## config.mk

```make
export PLATFORM = ihp-sg13g2
export DESIGN_NAME = retire_amt
export DESIGN_NICKNAME = d
export VERILOG_FILES = /design/src/rtl/retire_amt.sv
export SDC_FILE = /design/constraint.sdc
export NUM_CORES = 1
export LEC_CHECK = 0
export BUFFER_PORTS_ARGS = -buffer_cell sg13g2_buf_4
export CAP_MARGIN = 20
export CORE_MARGIN = 25
export CORE_UTILIZATION = 35
export CTS_CLUSTER_DIAMETER = 120
export DETAILED_ROUTE_END_ITERATION = 8
export GPL_TIMING_DRIVEN = 0
export MAX_ROUTING_LAYER = Metal4
export PLACE_DENSITY = 0.56
export SLEW_MARGIN = 20
export SYNTH_ARGS = -nofsm -noshare
export SYNTH_HDL_FRONTEND = slang
export SYNTH_SLANG_ARGS = --single-unit
```

## constraint.sdc

```tcl
create_clock -name clock -period 3.2 [get_ports clock]
set_clock_uncertainty 0.15 [all_clocks]
set_input_delay 0.48 -clock clock [delete_from_list [all_inputs] [get_ports clock]]
set_output_delay 0.48 -clock clock [all_outputs]
set_load 0.05 [all_outputs]
```

## src/rtl/retire_amt.sv

```systemverilog
// Retire stage: commits ROB retirements into the architectural map table and frees superseded tags.
// Optional RETIRE_PERF_EN adds perf_cycles / perf_retired counters.
module retire_amt #(
  parameter int WAYS         = 2,
  parameter int N_ARCH       = 32,
  parameter int PR_BITS      = 6,
  parameter int XLEN         = 32,
  parameter int FLUSH_CYCLES = 2
) (
  input  logic                      clock,
  input  logic                      reset,
  input  logic [WAYS-1:0]           ret_valid,
  input  logic [WAYS*PR_BITS-1:0]   ret_t_idx,
  input  logic [WAYS*PR_BITS-1:0]   ret_told_idx,
  input  logic [WAYS*5-1:0]         ret_ar_idx,
  input  logic [WAYS-1:0]           ret_halt,
  input  logic [WAYS-1:0]           ret_pse,
  input  logic [WAYS*XLEN-1:0]      ret_target_pc,
  output logic [WAYS-1:0]           free_valid,
  output logic [WAYS*PR_BITS-1:0]   free_idx,
  output logic                      flush,
  output logic [XLEN-1:0]           flush_pc,
  output logic [N_ARCH*PR_BITS-1:0] amt_out,
  output logic                      retire_stall,
  output logic                      halted
`ifdef RETIRE_PERF_EN
  ,
  output logic [63:0]               perf_cycles,
  output logic [63:0]               perf_retired
`endif
);

  localparam int CW = (FLUSH_CYCLES > 1) ? $clog2(FLUSH_CYCLES) : 1;
  localparam int AW = $clog2(WAYS + 1);

  typedef enum logic [1:0] {
    ST_RUN,
    ST_FLUSH,
    ST_HALTED
  } state_t;

  state_t               state, state_nxt;
  logic [CW-1:0]        cnt, cnt_nxt;
  logic [PR_BITS-1:0]   amt      [N_ARCH];
  logic [PR_BITS-1:0]   amt_nxt  [N_ARCH];
  logic [WAYS-1:0]      free_v_nxt;
  logic [WAYS*PR_BITS-1:0] free_i_nxt;
  logic                 go_flush;
  logic [XLEN-1:0]      pse_pc;
  logic                 blocked;
  logic [4:0]           ar;
  logic [AW-1:0]        n_acc;

  // Ways are scanned in order; the first halt/pse way closes the group so later ways
  // neither commit nor free. Later ways overwrite earlier ones in amt_nxt.
  always_comb begin
    state_nxt  = state;
    cnt_nxt    = cnt;
    amt_nxt    = amt;
    free_v_nxt = '0;
    free_i_nxt = '0;
    go_flush   = 1'b0;
    pse_pc     = '0;
    blocked    = 1'b0;
    ar         = '0;
    n_acc      = '0;
    case (state)
      ST_RUN: begin
        for (int unsigned i = 0; i < WAYS; i++) begin
          if (ret_valid[i] && !blocked) begin
            n_acc = n_acc + AW'(1);
            ar    = ret_ar_idx[i*5 +: 5];
            if (ar != 5'd0 && int'(ar) < N_ARCH) begin
              amt_nxt[ar]                    = ret_t_idx[i*PR_BITS +: PR_BITS];
              free_v_nxt[i]                  = 1'b1;
              free_i_nxt[i*PR_BITS +: PR_BITS] = ret_told_idx[i*PR_BITS +: PR_BITS];
            end
            if (ret_halt[i]) begin
              blocked   = 1'b1;
              state_nxt = ST_HALTED;
            end else if (ret_pse[i]) begin
              blocked   = 1'b1;
              go_flush  = 1'b1;
              pse_pc    = ret_target_pc[i*XLEN +: XLEN];
              state_nxt = ST_FLUSH;
              cnt_nxt   = CW'(FLUSH_CYCLES - 1);
            end
          end
        end
      end
      ST_FLUSH: begin
        if (cnt == '0) state_nxt = ST_RUN;
        else           cnt_nxt   = cnt - CW'(1);
      end
      ST_HALTED: state_nxt = ST_HALTED;
      default:   state_nxt = ST_RUN;
    endcase
  end

  always_ff @(posedge clock or negedge reset) begin
    if (!reset) begin
      state <= ST_RUN;
      cnt   <= '0;
    end else begin
      state <= state_nxt;
      cnt   <= cnt_nxt;
    end
  end

  always_ff @(posedge clock or negedge reset) begin
    if (!reset) begin
      for (int unsigned r = 0; r < N_ARCH; r++) amt[r] <= PR_BITS'(r);
    end else begin
      for (int unsigned r = 0; r < N_ARCH; r++) amt[r] <= amt_nxt[r];
    end
  end

  always_ff @(posedge clock or negedge reset) begin
    if (!reset) begin
      free_valid <= '0;
      free_idx   <= '0;
      flush      <= 1'b0;
      flush_pc   <= '0;
    end else begin
      free_valid <= free_v_nxt;
      free_idx   <= free_i_nxt;
      flush      <= go_flush;
      if (go_flush) flush_pc <= pse_pc;
    end
  end

  always_comb begin
    amt_out = '0;
    for (int unsigned r = 0; r < N_ARCH; r++) amt_out[r*PR_BITS +: PR_BITS] = amt[r];
  end

  assign retire_stall = (state != ST_RUN);
  assign halted       = (state == ST_HALTED);

`ifdef RETIRE_PERF_EN
  always_ff @(posedge clock or negedge reset) begin
    if (!reset) begin
      perf_cycles  <= '0;
      perf_retired <= '0;
    end else if (state != ST_HALTED) begin
      perf_cycles  <= perf_cycles + 64'd1;
      perf_retired <= perf_retired + 64'(n_acc);
    end
  end
`endif

endmodule

```

==> impl_metrics.yaml, run 1 <==
clock_tree:
  cts.sinks: 236
  clkLatencyLatePin_ns: 0.30
  cts_hold_buf: 0
  cts_tree: "done"
  cts_setup_buffers: 0
  cts_buffers: 39
  cts_resized: 0
  root_buffer: "buf_8"
  cts-htree-levels: 3
  path_clk_slew_ns: 0.02
  cts_buffer_depth: 3
floorplan:
  die-area_um2: 99000
  pin_count: 347
  tap-cell-count: 0
  die_w_um: 315
  placementRows: 69
  core_um2: 68900
  start_util: 0.356
  die_h_um: 315
pwr:
  ir_drop_mv: 7.09
  pwr-share-seq: 0.491
  clkPwrFrac: 0.284
  intPower_uw: 6770
  p_leak_uw: 2.51
  power_density_nw_per_um2: 284
  p_switching_uw: 2380
  p_sw_frac: 0.260
  p_comb_frac: 0.225
synthesis:
  yosysWarnings: 1
  synth_flop_cell: "dfrbpq_1"
  syn_inst: 1539
  synth_cell_types: 36
  syn_area_um2: 24500
  ys_seq_area_frac: 0.472
  synth_area_per_cell_um2: 15.9
  yosysTopAreaCell: "dfrbpq_1"
  synth_top_area_share: 0.472
  synth.most_common_cell: "dfrbpq_1"
  synth_area_leaders: "dfrbpq_1 (47%), a221oi_1 (9.9%), inv_1 (4.6%)"
  synth_common_cells: "dfrbpq_1 (236), inv_1 (208), a221oi_1 (167)"
  ys_ff_latch: 236
grt:
  grt_pass1_vias: 14800
  antenna_found_initial: 0
  grt_use_total: 0.167
  grt_overflow: 0
  grt_max_degree: 9
  grt_pass1_wl_mm: 129
setup_path:
  cp_cell_sequence: "buf_4, buf_1, nor2_2, inv_4, buf_1, buf_4, buf_1, buf_2, buf_1, buf_4"
  cp_data_required_time_ns: 2.57
  endpoint_kind: "output pin"
  arrival_ns: 2.20
  crit_path_start_kind: "flip-flop"
  critical_path_class: "reg2out"
  crit_slowest_cell: "buf_1"
  critPathMaxStageDelay_ns: 0.27
  cp_common_cell: "buf_1"
  critPathMaxFanout: 8
worst_hold_path:
  hold_path.class: "reg2reg"
sta:
  fin_crit_sh: 0.884
  tns_ns: 0
  drv_slew: 0
  drv_fanout: 0
  period_needed_ns: 2.83
  worst_slew_pin_slew_ns: 0.554
  max_slew_margin: 0.779
  hold_viol: 0
  fmax_mhz: 353
  finalSetupViolCount: 0
  rsz0062_at_grt: "no"
routing:
  drt_iter0_drc: 1348
  metal4_length_mm: 7.71
  drt-total-wl_mm: 93.2
  wl_metal2_mm: 41.1
  wl_per_cell_um: 44.9
  viasPerCell: 6.96
  vias: 14500
  drc: 0
  ant_nets: 0
  first_pass_iters: 5
  route.metal3.wl_mm: 44.4
run_status:
  status: "complete, no violations"
layout:
  syn_to_final_growth_pct: 31.4
  fill_cells: 4122
  drive_above_1_share: 0.242
  postLayoutCoreUtil: 0.468
  nets: 2184
  diodes: 0
placed_design:
  hpwl_mm: 77.3
  globalplace.congestion: 0.763
  io_buffer_count: 331
run:
  maxCapViolations: 0
final timing paths:
path / start / end / slack [ns] / depth (start not counted)
max: state[0] / retire_stall / 0.37 / 10
min: cnt / cnt / 0.15 / 2
max reg2reg: state[0] / amt_out[10] / 0.56 / 13
min reg2reg: cnt / cnt / 0.15 / 2
max in group asynchronous: reset / amt_out[63] / 1.54 / 5
min in group asynchronous: reset / amt_out[100] / 0.62 / 3
layout make-up:
class,count,area (um^2),share of cell area
plain buffers,191,2030,0.0631
clock buffers,41,1660,0.0517
clock inverters,1,10.9,0.000338
inverters,209,1140,0.0355
multi-input cells,902,9770,0.303
flip-flops and latches,236,11600,0.359
tie cells,6,43.5,0.00135
repair buffers,493,5980,0.186
placed cells by master (no fill, tap or decap), types with 48 or more instances in the layout:
| master | n |
|---|---|
| buf_1 | 254 |
| a221oi_1 | 167 |
| a22oi_1 | 85 |
| dfrbpq_1 | 236 |
| nor2_1 | 139 |
| and2_1 | 78 |
| inv_1 | 208 |
| buf_4 | 349 |
| nand2_1 | 48 |
| buf_2 | 57 |
| nor4_1 | 51 |
per-stage QoR:
stage	instance area, um^2	hold WS [ns]	setup WS [ns]	total power, uW	std cells
6_report	32200	0.151	0.371	9140	2079
5_1_grt	32200	0.135	0.245	9390	2079
3_5_place_dp	30500	0.144	0.656	6590	2037
4_1_cts	32200	0.146	0.392	9160	2079
2_1_floorplan	24600	0.117	1.58	5640	1544
3_3_place_gp	29400	0.126	0.616	6550	1875
state kept, by name, summed over array words and instances, names as in the netlist:
register    flops
cnt             1
state           2
flush           1
free_idx       12
flush_pc       32
free_valid      2
amt_out       186
routing by layer:
metal   share of wire  vias up  global-route usage
Metal1              -     6677                   -
Metal2           0.44     6934               0.269
Metal3           0.48      863               0.205
Metal4          0.083        0              0.0162
Metal5              0        -                   -
kinds of logic (layout without fill, tap and decap cells):
kind of cell | after synthesis | in the layout | share of synthesized area
AOI/OAI and AO/OA | 344 | 344 | 0.176
buffers and inverters | 400 | 935 | 0.130
DFF | 236 | 236 | 0.472
muxes | 32 | 32 | 0.0237
other | 1 | 6 | 0.000296
and+or+nand+nor | 526 | 526 | 0.198
power by group through the flow:
stage	sequential [uW]	clock, uW	combinational (uW)
3_3_place_gp	4530	0	2020
4_1_cts	4490	2590	2080
5_1_grt	4520	2700	2170
3_5_place_dp	4510	0	2070
2_1_floorplan	4880	0	759
6_report	4490	2600	2060
critical path, delay by kind of cell, from the launching register on:
family / cells / cell delay [ns]
AND/OR/NAND/NOR: 1 / 0.12
flip-flops: 1 / 0.18
buffers and inverters: 9 / 1.58
(Power assumes the default switching activity.)
==> run 2, diff against run 1 <==
--- a/config.mk
+++ b/config.mk
@@ -5,6 +5,7 @@
 export SDC_FILE = /design/constraint.sdc
 export NUM_CORES = 1
 export LEC_CHECK = 0
+export ABC_AREA = 1
 export BUFFER_PORTS_ARGS = -buffer_cell sg13g2_buf_4
 export CAP_MARGIN = 20
 export CORE_MARGIN = 25
@@ -13,7 +14,7 @@
 export DETAILED_ROUTE_END_ITERATION = 8
 export GPL_TIMING_DRIVEN = 0
 export MAX_ROUTING_LAYER = Metal4
-export PLACE_DENSITY = 0.56
+export PLACE_DENSITY = 0.55
 export SLEW_MARGIN = 20
 export SYNTH_ARGS = -nofsm -noshare
 export SYNTH_HDL_FRONTEND = slang
==> run 2 against run 1 <==
Net effect:
- non-clock buffer count shrank 6
- power is 9.1% lower
- die area grew 12%
- critical endpoint is now amt_out[175]
==> impl_metrics.yaml, run 2 <==
sta:
  worst_slew_pin_slew_ns: 0.399
  finalSetupViolCount: 0
  fmax_mhz: 349
  drv_slew: 0
  drv_fanout: 0
  tns_ns: 0
  fin_crit_sh: 0.896
  period_needed_ns: 2.87
  hold_slack_ns: 0.135
  setup_slack_ns: 0.332
  hold_viol: 0
  rsz0062_at_grt: "no"
  max_slew_margin: 0.841
layout:
  nets: 2900
  stdcell_count: 2797
  diodes: 0
  syn_to_final_growth_pct: 27.3
  drive_above_1_share: 0.215
  layout_commonest_cell: "nand2_1"
  fill_cells: 5021
  largest_register_ffs: 186
  final_cell_mix: "nand2_1 (917), buf_4 (349), nor2_1 (277), dfrbpq_1 (236), buf_1 (219)"
grt:
  antenna_found_initial: 0
  grt_overflow: 0
  grt_max_degree: 9
  grt_use_total: 0.154
  grt_pass1_wl_mm: 138
  grt_pass1_vias: 16900
pwr:
  power_density_nw_per_um2: 232
  p_leak_uw: 2.89
  ir_drop_mv: 14.7
worst_hold_path:
  hold_path.class: "reg2reg"
floorplan:
  tap-cell-count: 0
  placementRows: 74
  pin_count: 347
  die_w_um: 334
  die_h_um: 334
  core_um2: 79100
  start_util: 0.356
  die-area_um2: 111000
clock_tree:
  cts_tree: "done"
  cts_setup_buffers: 0
  cts-htree-levels: 3
  clkLatencyLatePin_ns: 0.27
  cts.sinks: 236
  path_clk_slew_ns: 0.02
  cts_buffers: 39
  root_buffer: "buf_16"
  cts_buffer_depth: 3
  cts_resized: 0
  cts_hold_buf: 0
setup_path:
  arrival_ns: 2.87
  crit_path_start_kind: "input pin"
  endpoint_kind: "flip-flop"
  cp_data_required_time_ns: 3.20
  critical_path_class: "in2reg"
  critPathMaxFanout: 8
routing:
  first_pass_iters: 5
  wl_per_cell_um: 34.5
  vias: 16800
  viasPerCell: 6.01
  drt-total-wl_mm: 96.6
  ant_nets: 0
  drt_iter0_drc: 1415
  drc: 0
placed_design:
  hpwl_mm: 79.2
  globalplace.congestion: 0.710
  dp_cells: 2753
  dp_slack_ns: 0.165
  io_buffer_count: 321
run:
  maxCapViolations: 0
synthesis:
  ys_ff_latch: 236
  synth_cell_types: 22
  syn_inst: 2274
  synth.most_common_cell: "nand2_1"
  synth_area_per_cell_um2: 12.4
  yosysWarnings: 1
  yosysTopAreaCell: "dfrbpq_1"
  ys_seq_area_frac: 0.411
  syn_area_um2: 28200
  synth_area_leaders: "dfrbpq_1 (41%), nand2_1 (24%), nor2_1 (7.1%)"
  synth_top_area_share: 0.411
  synth_common_cells: "nand2_1 (917), nor2_1 (277), dfrbpq_1 (236)"
  synth_flop_cell: "dfrbpq_1"
run_status:
  status: "complete, no violations"
-- run 2: cell count changes after synthesis, sizes merged, moves of 50 or more --
cell,change
nor2b,+76
and2,-78
nand4,+65
a221oi,-167
nor4,-52
a22oi,-85
nor2,+136
nor3,+70
inv,-50
nand2,+900
-- run 2: routing by layer --
| metal | wire (um) | track usage | vias to the layer above |
|---|---|---|---|
| Metal4 | 5960 | 0.00411 | 0 |
| Metal5 | 0 | - | - |
| Metal1 | - | - | 8256 |
| Metal3 | 45200 | 0.187 | 707 |
| Metal2 | 45400 | 0.261 | 7849 |
-- run 2: per-stage QoR --
stage | util | power, uW | instance area (um^2)
6_report | 0.453 | 8310 | 35800
3_5_place_dp | 0.429 | 5510 | 34000
3_3_place_gp | 0.415 | 5470 | 32800
5_1_grt | 0.453 | 8530 | 35800
2_1_floorplan | - | 4950 | 28200
4_1_cts | 0.453 | 8340 | 35800
-- run 2: cells by family (layout without fill, tap and decap cells) --
| kind of cell | after synthesis | in the layout | share of synthesized area |
|---|---|---|---|
| AOI/OAI and AO/OA | 97 | 97 | 0.0369 |
| buffers and inverters | 363 | 881 | 0.107 |
| DFF | 236 | 236 | 0.411 |
| other | 1 | 6 | 0.000258 |
| and+or+nand+nor | 1577 | 1577 | 0.445 |
-- run 2: layout make-up --
cell class | instances | area (um^2) | share of cell area
inverters | 159 | 889 | 0.0248
repair buffers | 474 | 5770 | 0.161
tie cells | 6 | 43.5 | 0.00122
flip-flops and latches | 236 | 11600 | 0.323
plain buffers | 204 | 2140 | 0.0596
clock buffers | 41 | 1860 | 0.0519
clock inverters | 3 | 18.1 | 0.000506
multi-input cells | 1674 | 13600 | 0.378
-- run 2: worst max-delay path, cell delays in order --
cell and delay, ns:
buf_8 0.07, nand2_2 0.05, nand2_2 0.10, nor3_2 0.12
buf_8 0.11, buf_1 0.28, buf_16 0.16, buf_1 0.23
buf_8 0.14, buf_1 0.17, buf_4 0.15, buf_1 0.25
nand4_1 0.29, nand2_1 0.12, nand2_1 0.10, nand2_1 0.05
-- run 2: worst paths after layout --
check	start	to	slack [ns]	cells past startpoint
setup / recovery	ret_valid[0]	amt_out[175]	0.33	16
hold reg to reg	flush_pc[18]	flush_pc[18]	0.13	2
max in group asynchronous	reset	amt_out[18]	1.43	6
setup reg to reg	state[0]	amt_out[180]	1.12	9
min in group asynchronous	reset	amt_out[88]	0.63	3
hold / removal	flush_pc[18]	flush_pc[18]	0.13	2
-- run 2: power breakdown --
| part | internal [uW] | total, uW | switching [uW] |
|---|---|---|---|
| Sequential | 4250 | 4320 | 65.9 |
| Combinational | 388 | 1170 | 777 |
| Clock | 1870 | 2830 | 956 |
| Total | 6510 | 8310 | 1800 |
==> run 3, diff against run 2 <==
--- a/config.mk
+++ b/config.mk
@@ -11,10 +11,11 @@
 export CORE_MARGIN = 25
 export CORE_UTILIZATION = 35
 export CTS_CLUSTER_DIAMETER = 120
+export CTS_CLUSTER_SIZE = 8
 export DETAILED_ROUTE_END_ITERATION = 8
 export GPL_TIMING_DRIVEN = 0
 export MAX_ROUTING_LAYER = Metal4
-export PLACE_DENSITY = 0.55
+export PLACE_DENSITY = 0.63
 export SLEW_MARGIN = 20
 export SYNTH_ARGS = -nofsm -noshare
 export SYNTH_HDL_FRONTEND = slang
==> constraint.sdc (replaced) <==
create_clock -name clock -period 3.6 [get_ports clock]
set_clock_uncertainty 0.15 [all_clocks]
set_input_delay 0.54 -clock clock [delete_from_list [all_inputs] [get_ports clock]]
set_output_delay 0.54 -clock clock [all_outputs]
set_load 0.05 [all_outputs]
==> run 3 against run 2 <==
Net effect:
- clock-buffer cell count stayed put
- die area did not move
- register-to-register slack better by 0.44 ns
- via count is 1.6% higher
- first-iteration DRC count grew 12%
- critical path depth unchanged
==> impl_metrics.yaml, run 3 (synthesized netlist as in run 2, its figures left out) <==
clock_tree:
  cts-htree-levels: 3
  clkLatencyLatePin_ns: 0.27
  root_buffer: "buf_16"
  cts_hold_buf: 0
  cts_setup_buffers: 0
  cts.sinks: 236
  cts_buffers: 39
  cts_tree: "done"
  cts_buffer_depth: 3
  cts_resized: 0
  path_clk_slew_ns: 0.02
floorplan:
  pin_count: 347
  die-area_um2: 111000
  die_h_um: 334
  tap-cell-count: 0
  core_um2: 79100
  start_util: 0.356
  placementRows: 74
  die_w_um: 334
routing:
  drt-total-wl_mm: 94.3
  first_pass_iters: 8
  drt_iter0_drc: 1587
  wl_per_cell_um: 33.7
  ant_nets: 0
  viasPerCell: 6.10
  drc: 0
  vias: 17100
pwr:
  p_leak_uw: 2.90
  power_density_nw_per_um2: 205
  ir_drop_mv: 6.79
layout:
  drive_above_1_share: 0.214
  design_area_um2: 35900
  layout_commonest_cell: "nand2_1"
  diodes: 0
  nets: 2905
  largest_register_ffs: 186
  final_cell_mix: "nand2_1 (917), buf_4 (349), nor2_1 (277), dfrbpq_1 (236), buf_1 (224)"
  regArea_um2: 11600
  multi_input_area_um2: 13600
  postLayoutCoreUtil: 0.454
  fill_cells: 4929
  syn_to_final_growth_pct: 27.4
placed_design:
  globalplace.congestion: 0.707
  hpwl_mm: 77.7
  io_buffer_count: 321
  place_area_um2: 34000
setup_path:
  endpoint_kind: "flip-flop"
  critical_path_class: "in2reg"
  crit_path_start_kind: "input pin"
  cp_data_required_time_ns: 3.60
  critPathMaxFanout: 8
  arrival_ns: 2.84
sta:
  period_needed_ns: 2.84
  rsz0062_at_grt: "no"
  tns_ns: 0
  fin_crit_sh: 0.790
  hold_viol: 0
  finalSetupViolCount: 0
  worst_slew_pin_slew_ns: 0.436
  drv_fanout: 0
  max_slew_margin: 0.826
  fmax_mhz: 352
  drv_slew: 0
grt:
  antenna_found_initial: 0
  grt_max_degree: 9
  grt_overflow: 0
  grt_pass1_vias: 16800
  grt_use_total: 0.150
  grt_pass1_wl_mm: 135
run_status:
  status: "complete, no violations"
run:
  maxCapViolations: 0
worst_hold_path:
  hold_path.class: "reg2reg"
==> run 3: cell types whose count changed in the layout (fill, tap and decap cells not counted), sizes merged <==
cell | previous run | this run
buf | 719 | 724
==> run 3: worst max-delay path, cell delays in order <==
cell and delay, ns:
buf_8 0.07, nand2_2 0.05, nand2_2 0.11, nor3_2 0.11
buf_8 0.10, buf_1 0.27, buf_16 0.16, buf_1 0.23
buf_8 0.14, buf_1 0.16, buf_4 0.15, buf_1 0.25
nand4_1 0.26, nand2_1 0.11, nand2_1 0.08, nand2_1 0.05
==> run 3: cell type report <==
| cell class | instances | area share |
|---|---|---|
| multi-input combinational | 1674 | 0.378 |
| sequential | 236 | 0.322 |
| timing repair buffer | 479 | 0.162 |
| buffer | 204 | 0.0596 |
| clock buffer | 41 | 0.0518 |
| inverter | 159 | 0.0248 |
| tie | 6 | 0.00121 |
| clock inverter | 3 | 0.000506 |
==> run 3: where the power goes <==
group | switching, uW | internal [uW]
logic | 688 | 346
registers | 58.6 | 3780
clock network | 835 | 1660
total | 1580 | 5790
==> run 3: path summary, 6_finish.rpt <==
kind                       slack, ns    startpoint           end  depth (start not counted)
max                             0.76  ret_valid[0]  amt_out[175]                         16
min                             0.14   flush_pc[7]   flush_pc[7]                          2
max reg2reg                     1.56      state[0]  amt_out[117]                          9
min reg2reg                     0.14   flush_pc[7]   flush_pc[7]                          2
max in group asynchronous       1.59         reset  amt_out[142]                          7
min in group asynchronous       0.84         reset  amt_out[107]                          3
==> run 3: metrics by stage <==
stage | worst slack (ns) | cells | hold slack, ns | total power (uW)
5_1_grt | 0.774 | 2802 | 0.153 | 7570
3_5_place_dp | 0.621 | 2758 | 0.131 | 4890
4_1_cts | 0.950 | 2802 | 0.139 | 7400
3_3_place_gp | 0.988 | 2600 | 0.129 | 4850
6_report | 0.757 | 2802 | 0.136 | 7370
2_1_floorplan | 1.96 | 2279 | 0.107 | 4400
==> run 3: metal layers <==
| metal | GRT usage | vias up | share of wire | routed length [um] |
|---|---|---|---|---|
| Metal1 | - | 8259 | - | - |
| Metal2 | 0.254 | 7874 | 0.46 | 43000 |
| Metal3 | 0.183 | 952 | 0.47 | 44200 |
| Metal4 | 0.00262 | 0 | 0.075 | 7110 |
| Metal5 | - | - | 0 | 0 |
